===== config.mk =====
export PLATFORM = asap7
export DESIGN_NAME = y_mux4to1_flat
export DESIGN_NICKNAME = d
export VERILOG_FILES = /design/src/rtl/y_mux4to1_if.sv /design/src/rtl/y_mux4to1.sv /design/src/flat_wrapper.sv
export SDC_FILE = /design/constraint.sdc
export NUM_CORES = 1
export LEC_CHECK = 0
export BUFFER_PORTS_ARGS = -buffer_cell BUFx2_ASAP7_75t_R
export CAP_MARGIN = 20
export CORE_MARGIN = 1
export CORE_UTILIZATION = 51
export CORNER = TC
export DETAILED_ROUTE_END_ITERATION = 10
export PLACE_DENSITY = 0.95
export SYNTH_ARGS = -nofsm -noshare
export SYNTH_HDL_FRONTEND = slang
export SYNTH_SLANG_ARGS = --single-unit

===== constraint.sdc =====
# times in ps, capacitances in fF
create_clock -name clk -period 335 [get_ports clk]
set_clock_uncertainty 10 [all_clocks]
set_input_delay 0 -clock clk [delete_from_list [all_inputs] [get_ports clk]]
set_output_delay 0 -clock clk [all_outputs]
set_load 0.5 [all_outputs]

===== src/rtl/y_mux4to1_if.sv =====
`default_nettype none
// ============================================================================
//  Module   : y_mux4to1_if
//  Purpose  : Bundles the operand, select and result signals of the
//             y_mux4to1 word multiplexer.
//  Signals  : a0..a3  SIZE-bit operands
//             c       2-bit select
//             en      capture enable for the registered copy
//             z       combinational selected operand
//             z_q     registered selected operand
//             valid_q z_q holds a captured value
//  Modports : master - source side (drives operands/select/enable)
//             slave  - the multiplexer itself
//  Revision : 1.0 - initial release
// ============================================================================
interface y_mux4to1_if #(
   parameter int SIZE = 32
);
   logic [SIZE-1:0] a0;
   logic [SIZE-1:0] a1;
   logic [SIZE-1:0] a2;
   logic [SIZE-1:0] a3;
   logic [1:0]      c;
   logic            en;
   logic [SIZE-1:0] z;
   logic [SIZE-1:0] z_q;
   logic            valid_q;

   modport master (
      output a0, a1, a2, a3, c, en,
      input  z, z_q, valid_q
   );

   modport slave (
      input  a0, a1, a2, a3, c, en,
      output z, z_q, valid_q
   );
endinterface
`default_nettype wire


===== src/rtl/y_mux4to1.sv =====
`default_nettype none
// ============================================================================
//  Module   : y_mux4to1
//  Purpose  : Four-input SIZE-bit word multiplexer. Provides a zero-latency
//             combinational result plus a registered copy with a sticky
//             valid flag for pipelined consumers.
//  Ports    : clk    rising-edge clock (registered path only)
//             rst_n  asynchronous active-low reset (registered path only)
//             bus    y_mux4to1_if.slave: a0..a3, c, en in; z, z_q, valid_q out
//  Notes    : SIZE must match the SIZE of the connected interface; legal
//             range is 1..64.
//  Revision : 1.0 - initial release
// ============================================================================
module y_mux4to1 #(
   parameter int SIZE = 32
) (
   input  wire logic   clk,
   input  wire logic   rst_n,
   y_mux4to1_if.slave  bus
);

   logic [SIZE-1:0] w_lo;
   logic [SIZE-1:0] w_hi;
   logic [SIZE-1:0] w_z;
   logic [SIZE-1:0] r_z_q;
   logic            r_valid_q;

   // Two-level tree: c[0] picks within each pair, c[1] picks the pair.
   assign w_lo = bus.c[0] ? bus.a1 : bus.a0;
   assign w_hi = bus.c[0] ? bus.a3 : bus.a2;
   assign w_z  = bus.c[1] ? w_hi   : w_lo;

   // valid_q is sticky: it only ever returns to 0 through reset.
   always_ff @(posedge clk or negedge rst_n) begin
      if (!rst_n) begin
         r_z_q     <= '0;
         r_valid_q <= 1'b0;
      end else if (bus.en) begin
         r_z_q     <= w_z;
         r_valid_q <= 1'b1;
      end
   end

   assign bus.z       = w_z;
   assign bus.z_q     = r_z_q;
   assign bus.valid_q = r_valid_q;

endmodule
`default_nettype wire


===== src/flat_wrapper.sv =====
// flat-port wrapper written by rule: the top's interface ports become plain ports
module y_mux4to1_flat 
#(
   parameter int SIZE = 32
)
  (clk, rst_n, bus_a0, bus_a1, bus_a2, bus_a3, bus_c, bus_en, bus_z, bus_z_q, bus_valid_q);
  y_mux4to1_if #(.SIZE(SIZE)) bus_i ();
  input  wire logic clk;
  input  wire logic rst_n;
  input wire logic [$bits(bus_i.a0)-1:0] bus_a0;
  input wire logic [$bits(bus_i.a1)-1:0] bus_a1;
  input wire logic [$bits(bus_i.a2)-1:0] bus_a2;
  input wire logic [$bits(bus_i.a3)-1:0] bus_a3;
  input wire logic [$bits(bus_i.c)-1:0] bus_c;
  input wire logic [$bits(bus_i.en)-1:0] bus_en;
  output wire logic [$bits(bus_i.z)-1:0] bus_z;
  output wire logic [$bits(bus_i.z_q)-1:0] bus_z_q;
  output wire logic [$bits(bus_i.valid_q)-1:0] bus_valid_q;
  assign bus_i.a0 = bus_a0;
  assign bus_i.a1 = bus_a1;
  assign bus_i.a2 = bus_a2;
  assign bus_i.a3 = bus_a3;
  assign bus_i.c = bus_c;
  assign bus_i.en = bus_en;
  assign bus_z = bus_i.z;
  assign bus_z_q = bus_i.z_q;
  assign bus_valid_q = bus_i.valid_q;
  y_mux4to1 #(.SIZE(SIZE)) u_core (.clk(clk), .rst_n(rst_n), .bus(bus_i));
endmodule

==> results.txt, run 1 <==
The antenna diode instance count is 0. The total of flip-flops plus latches after synthesis came out at 33. The final critical-path share of the clock period came out at 0.6899. In this run the static leakage power is 50.81 nW. Yosys attributes the largest share of cell area to DFFASRHQNx1 (27%), AOI221x1 (14%), NAND2x1 (12%), INVx1 (9.3%), AOI21x1 (8.1%). Summing over every cut layer, the via total after detailed routing is around 5000. TritonCTS created 5 clock buffers.

The count of non-filler cells in the finished layout is 806. The overall die area came out at about 130 µm². The tightest min-delay check is of the in2reg type.

The instance count of the mapped netlist is just under 400. The sum of routed wire length over all layers came out at about 1600 µm. The initialized floorplan defines 34 standard-cell rows. The clock latency at the later pin of the worst-skew pair is roughly 50 ps. a little under 200 I/O pins were placed.

Entering global routing, the biggest net connects 38 pins. The die extent in y is 11.49 µm. The required time of the worst setup path is between 300 and 400 ps. Of the total power, registers draw 0.318. In the final timing run, aggregate negative setup slack is 0 ps. The first-pass GRT wire length came out at roughly 2400 µm. The internal portion of the total power is 0.0002591 W. The achievable frequency came out at between 4000 and 5000 MHz. The core region is 86.75 µm².

The share of total power dissipated in combinational logic is 0.517. In the layout the commonest cells are BUFx2 (339), INVx1 (98), NAND2x1 (65). Dividing total power by cell area gives a power density of ~5500 nW/µm².

The post-cts gate resize count is 0. Setup repair after global routing left no endpoint under its margin. The CTS tree is built. The worst endpoint data arrival time is 266 ps. DFFASRHQNx1 takes more of the synthesized area than any other cell. The placed cell area came out at between 60 and 70 µm². The pre-antenna-repair detailed-routing pass consisted of 6 iterations. The worst setup path is of the in2reg kind. The root cell of the clock tree is BUFx2. The max-slew headroom at the worst pin came out at 0.3020. The CTS sink count is 33. The count of nets left with antenna violations once routing finished came out at 0.

The deepest clock path buffer count is 2. The library cell used most frequently in the layout, excluding fill and tap cells, is BUFx2. Global routing finished with a remaining overflow of 0. The clock share of power is 0.165. Of the post-synthesis cell area, the dominant cell type holds 0.2725. The total routing usage reported by global routing is 0.1427. The average instance area after synthesis is 0.1180 µm². The HPWL after detailed placement is about 1000 µm. The relative area change from synthesis to final layout is 56.31%.

The fraction of final layout cells with drive strength greater than 1 came out at 0.6030. The clock tree synthesis step divided the H-tree into 2 levels. Counting tap cells, the placed design contains a total of between 600 and 700 instances. The number of buffer cells added on primary ports is slightly below 200. The worst setup path is captured at a register. The horizontal die dimension is approximately 11 µm.

The final non-filler cell area came out at 71.76 µm². The final critical-path setup slack came out at 103.9 ps. The number of max-slew violations in the final report is 0. At the end of routability-driven placement, the weighted congestion stood at around 0.57. The sequential cell area fraction in the yosys report came out at 0.2725. In the routed layout, each cell is associated on average with a via count of 6.226.

The number of filler instances in the final layout came out at ~340. Across the run, the number of max-cap violations was 0. The hold violation total from the final report came out at 0. The post-CTS repair timing setup buffer count came out at 0. The number of DRC violations after detailed routing came out at 0. The clock period could shrink to around 230 ps. The startpoint type of the worst setup path is a primary input.

The proportion of total power due to net switching came out at 0.3471. The routed wire length per instance is roughly 1.9 µm. The synthesis warning total is 1. Setup violations remaining at the end of the flow were counted as 0. Across the VDD grid, the largest voltage drop is ~0.0023 V. Summed over all nets, the switching power comes to 0.0001378 W. Clock-pin slew was measured on the worst setup and hold paths at about 32 ps. Of all nets on the critical path, the largest fanout is 33. The utilization after layout came out at 0.8272.

At the pin with the least slew margin, the transition time is about 220 ps. The number of global-route vias before repair is 5175. The starting DRC count in detailed routing is between 100 and 150. The flow ran to the end, and the final reports show no timing, DRC or antenna violations. The setup slack at placement is between 80 and 90 ps. After synthesis, the netlist uses 15 different library cells.

The total number of nets in the final design came out at between 800 and 900. The initial core utilization came out at 0.5292. The total standard cell area after synthesis came out at about 46 µm².
[metrics by stage]
step | power, W | hold slack (ps)
floorplan | 0.0002268 | -31.16
detailed placement | 0.0002902 | 19.03
finish | 0.0003969 | 0.5031
CTS | 0.0003876 | 0.4181
global route | 0.0004096 | 0.1239
global placement | 0.0002864 | 18.22
[repair_timing]
action                                  4_1_cts  5_1_grt
hold buffers                                131        7
hold endpoints to repair                     65        7
endpoints found under the setup margin        0        0
[worst paths after layout]
check / slack (ps) / end / cells after the start / start
min in group asynchronous: 3 / u_core.bus.z_q[0] / 4 / rst_n
worst min register to register: 47 / u_core.bus.valid_q / 1 / u_core.bus.valid_q
worst max-delay path: 104 / u_core.bus.z_q[12] / 5 / bus_en
worst max register to register: 173 / u_core.bus.z_q[21] / 3 / u_core.bus.z_q[21]
max in group asynchronous: 271 / u_core.bus.z_q[16] / 4 / rst_n
worst min-delay path: 0.5 / u_core.bus.z_q[4] / 5 / bus_a3[4]
[power by group through the flow]
stage / clock network [W] / logic, W / registers (W)
global route: 0.0000678 / 0.000215 / 0.000127
finish: 0.0000654 / 0.000205 / 0.000126
CTS: 0.0000635 / 0.000198 / 0.000126
detailed placement: 0 / 0.000161 / 0.000129
floorplan: 0 / 0.0000994 / 0.000127
global placement: 0 / 0.000158 / 0.000128
[state kept, by name, summed over array words and instances, names as in the netlist]
register and count:
u_core.bus.z_q 32, u_core.bus.valid_q 1
[layer usage]
layer,track usage,vias to the layer above,routed length [µm]
M1,-,1925,-
M2,0.2411,2522,414
M3,0.3209,438,819
M4,0.05651,133,193
M5,0.07618,0,141
M6,0,0,0
M7,0,-,0
[synthesized netlist by cell type]
master,number
INVx1,98
NAND2x1,65
AND2x2,33
DFFASRHQNx1,33
AOI21x1,32
AOI221x1,32
OA211x2,32
OA21x2,32
BUFx2,18
BUFx3,5
BUFx12f,4
BUFx4f,2
BUFx6f,1
INVx2,1
TIEHIx1,1
[final cells by class]
| class | instances | area, µm² | area share |
|---|---|---|---|
| Sequential cell | 33 | 12.51 | 0.1743 |
| Inverter | 99 | 4.345 | 0.06054 |
| Timing Repair Buffer | 341 | 25.08 | 0.3495 |
| Tap cell | 68 | 1.983 | 0.02763 |
| Tie cell | 33 | 1.443 | 0.02011 |
| Multi-Input combinational cell | 226 | 25.84 | 0.3600 |
| Clock buffer | 6 | 0.5686 | 0.007924 |
[cell families after synthesis]
logic type      after synthesis  share of synthesized area
simple gates                 98                     0.1867
flops                        33                     0.2725
other cells                   1                  0.0009527
compound gates              128                     0.3760
buf+inv                     129                     0.1639
[worst max-delay path, cell delays in order]
cell and delay, ps:
BUFx2 15, BUFx3 57, AND2x2 104, AOI221x1 48
BUFx2 32
No activity file was read; power rests on OpenSTA's default activity.
==> run 2, diff against run 1 <==
--- a/config.mk
+++ b/config.mk
@@ -8,10 +8,10 @@
 export BUFFER_PORTS_ARGS = -buffer_cell BUFx2_ASAP7_75t_R
 export CAP_MARGIN = 20
 export CORE_MARGIN = 1
-export CORE_UTILIZATION = 51
+export CORE_UTILIZATION = 47
 export CORNER = TC
 export DETAILED_ROUTE_END_ITERATION = 10
-export PLACE_DENSITY = 0.95
+export PLACE_DENSITY = 0.89
 export SYNTH_ARGS = -nofsm -noshare
 export SYNTH_HDL_FRONTEND = slang
 export SYNTH_SLANG_ARGS = --single-unit
==> constraint.sdc (replaced) <==
# times in ps, capacitances in fF
create_clock -name clk -period 226 [get_ports clk]
set_clock_uncertainty 10 [all_clocks]
set_input_delay 0 -clock clk [delete_from_list [all_inputs] [get_ports clk]]
set_output_delay 0 -clock clk [all_outputs]
set_load 0.5 [all_outputs]
==> results.txt, run 2 (synthesis results as in run 1) <==
The run finished with clean final reports. The horizontal die dimension is 11.88 µm (+3.4%). The total iterations of the first detailed-routing run is 4 (-2). The total routing usage reported by global routing came out at 0.1281 (-0.01452). The net switching power was 0.0002004 W (+45%). The worst hold margin came out at 0.9382 ps (+0.4351 ps).

The I/O pin total came out at 198 (unchanged). The final non-filler cell area came out at 72.46 µm² (+0.98%). The number of setup violations in the final report came out at 0 (unchanged). The fraction of final layout cells with drive strength greater than 1 came to 0.6067 (+0.003730). The setup TNS came out at 0 ps (unchanged). The hold violation total from the final report was 0 (unchanged).

The tightest min-delay check is of the in2reg type. The maximum level of the CTS H-tree is 2 (unchanged). The remaining number of nets flagged by the antenna check after routing is 0 (unchanged). The total number of nets in the final design came out at 878 (+0.69%). The overall die area came to 141.2 µm² (+7.0%).

The clock slew seen by the registers of the worst setup and hold paths was 31 ps (about the same). The post-cts gate resize count came to 0 (unchanged). The clock share of power is 0.165 (about the same).

The max-slew headroom at the worst pin came out at 0.4451 (+0.1431). The worst endpoint data arrival time is 173 ps (-93 ps). The maximum number of pins on one net before global-route repair came out at 34 (-11%). The relative area change from synthesis to final layout is 57.83%.

The required time of the worst setup path is 216 ps (-153 ps). The flip-flop count of the largest register after layout is 32 (unchanged). The transition at the pin with the smallest max-transition slack came out at 177.6 ps (-45.79 ps). The total power of the final layout was 0.0005869 W (+48%). The sort of element at the end of the critical path is an output pin. The startpoint type of the worst setup path is a primary input.

The die extent in y came out at 11.88 µm (+3.4%). The CTS sink count is 33 (unchanged). The detailed-route via count is 4929 (-1.8%).

The standard cell core area came out at 95.53 µm² (+10%). The part of the total power dissipated in sequential elements is 0.318 (about the same). The power per cell area came to 8099 nW/µm² (+46%). The average vias per placed instance came out at 6.033 (-3.1%). The worst vdd rail ir drop came to 0.002891 V (+24%). The number of max-slew violations in the final report is 0 (unchanged).

The count of max-cap constraint violations was 0 (unchanged). The root buffer cell chosen for the clock tree is BUFx2. The combinational cell fraction of total power is 0.517 (about the same). The most common library cell in the layout ignoring fill and taps is BUFx2. Based on the critical path, the design can be clocked at up to ~5500 MHz.

The overflow left after global routing is 0 (unchanged). The clock latency at the later pin of the worst-skew pair came out at 49 ps (-2 ps). Setup repair after global routing left no endpoint under its margin. TritonCTS built the clock tree.

The count of standard-cell rows is 36 (+5.9%). The critical path is of the in2out type. The sum of routed wire length over all layers is 1459 µm (-7.0%). The placed cell area is 61.86 µm² (+1.2%). The initial core utilization is 0.4806 (-0.04863).

The number of global-route vias before repair came to 5175 (unchanged). The number of DRC violations after detailed routing is 0 (unchanged). The startpoint identified for the worst register-to-register timing path is u_core.bus.z_q[18]. The number of buffers added by the clock tree synthesis step was 5 (unchanged). The starting DRC count in detailed routing came to 87 (-19%). The M3 wire length was 796 µm (-2.8%). The sum of routed wire segments on M2 came out at 388 µm (-6.3%).

The post-CTS repair timing setup buffer count was 0 (unchanged). The final critical-path share of the clock period came out at 0.8098. The shortest period the worst path allows is between 150 and 200 ps. The routed length on M4 is 172 µm (-11%).

The internal power was 0.0003864 W (+49%). The routed wire length per instance is 1.786 µm (-8.3%). The proportion of total power due to net switching is 0.3414 (-0.005677). The first-pass GRT wire length is 2318 µm (-4.4%). The final weighted congestion in routability-driven placement is 0.5437 (-4.0%). The critical path starts at bus_c[0].

The largest fanout on the critical path came out at 17 (-48%). The origin of the worst min-delay path is bus_a3[3]. The placed wire-length estimate after detailed placement is 988.7 µm (+1.1%). The deepest clock path buffer count is 2 (unchanged). The number of buffer cells added on primary ports is 197 (unchanged). The antenna diode instance count is 0 (unchanged).

The library cells used most frequently in the layout, excluding fill and tap cells, are BUFx2 (339), INVx1 (98), NAND2x1 (65). The leakage component of the power was 51.47 nW (+1.3%).
[run 2: routing by layer]
metal  vias to the layer above  GRT usage  part of all wire
M5                           0    0.04403             0.070
M6                           0          0                 0
M7                           -          0                 0
M2                        2537     0.2148              0.27
M4                         110    0.04887              0.12
M1                        1938          -                 -
M3                         344     0.3097              0.55
[run 2: timing repair]
action / in CTS / in global routing
endpoints found under the setup margin: 0 / 0
hold buffers: 137 / 0
endpoints found under the hold margin: 66 / 0
[run 2: cell type report]
type	count	area (µm²)
tie cells	33	1.443
multi-input cells	226	25.84
fillers	427	23.07
inverters	99	4.345
clock buffers	7	0.6124
flip-flops and latches	33	12.51
repair buffers	347	25.62
well taps	72	2.100
[run 2: worst paths after layout]
path / endpoint / slack [ps] / cells past startpoint
min: u_core.bus.z_q[3] / 0.9 / 5
max reg2reg: u_core.bus.z_q[18] / 69 / 3
max: bus_z[8] / 43 / 6
min reg2reg: u_core.bus.valid_q / 46 / 1
max in group asynchronous: u_core.bus.z_q[12] / 163 / 4
min in group asynchronous: u_core.bus.z_q[28] / 8 / 4
[run 2: power by group through the flow]
stage | sequential, W | combinational, W | clock, W
finish | 0.000187 | 0.000304 | 0.0000967
floorplan | 0.000189 | 0.000147 | 0
global route | 0.000188 | 0.000318 | 0.000102
CTS | 0.000186 | 0.000298 | 0.0000973
detailed placement | 0.000191 | 0.000242 | 0
global placement | 0.000190 | 0.000238 | 0
[run 2: metrics by stage]
step / util / cells / setup slack, ps
after floorplan: - / 421 / 81.27
after global placement: 0.6476 / 673 / 48.41
after detailed placement: 0.6476 / 673 / 43.49
after CTS: 0.7585 / 817 / 49.86
after global routing: 0.7585 / 817 / 39.73
final: 0.7585 / 817 / 42.99
[run 2: critical path, cell delays in order]
cell and delay, ps:
BUFx3 32, BUFx3 42, NAND2x1 15, OA211x2 41, AOI21x1 15, BUFx2 24
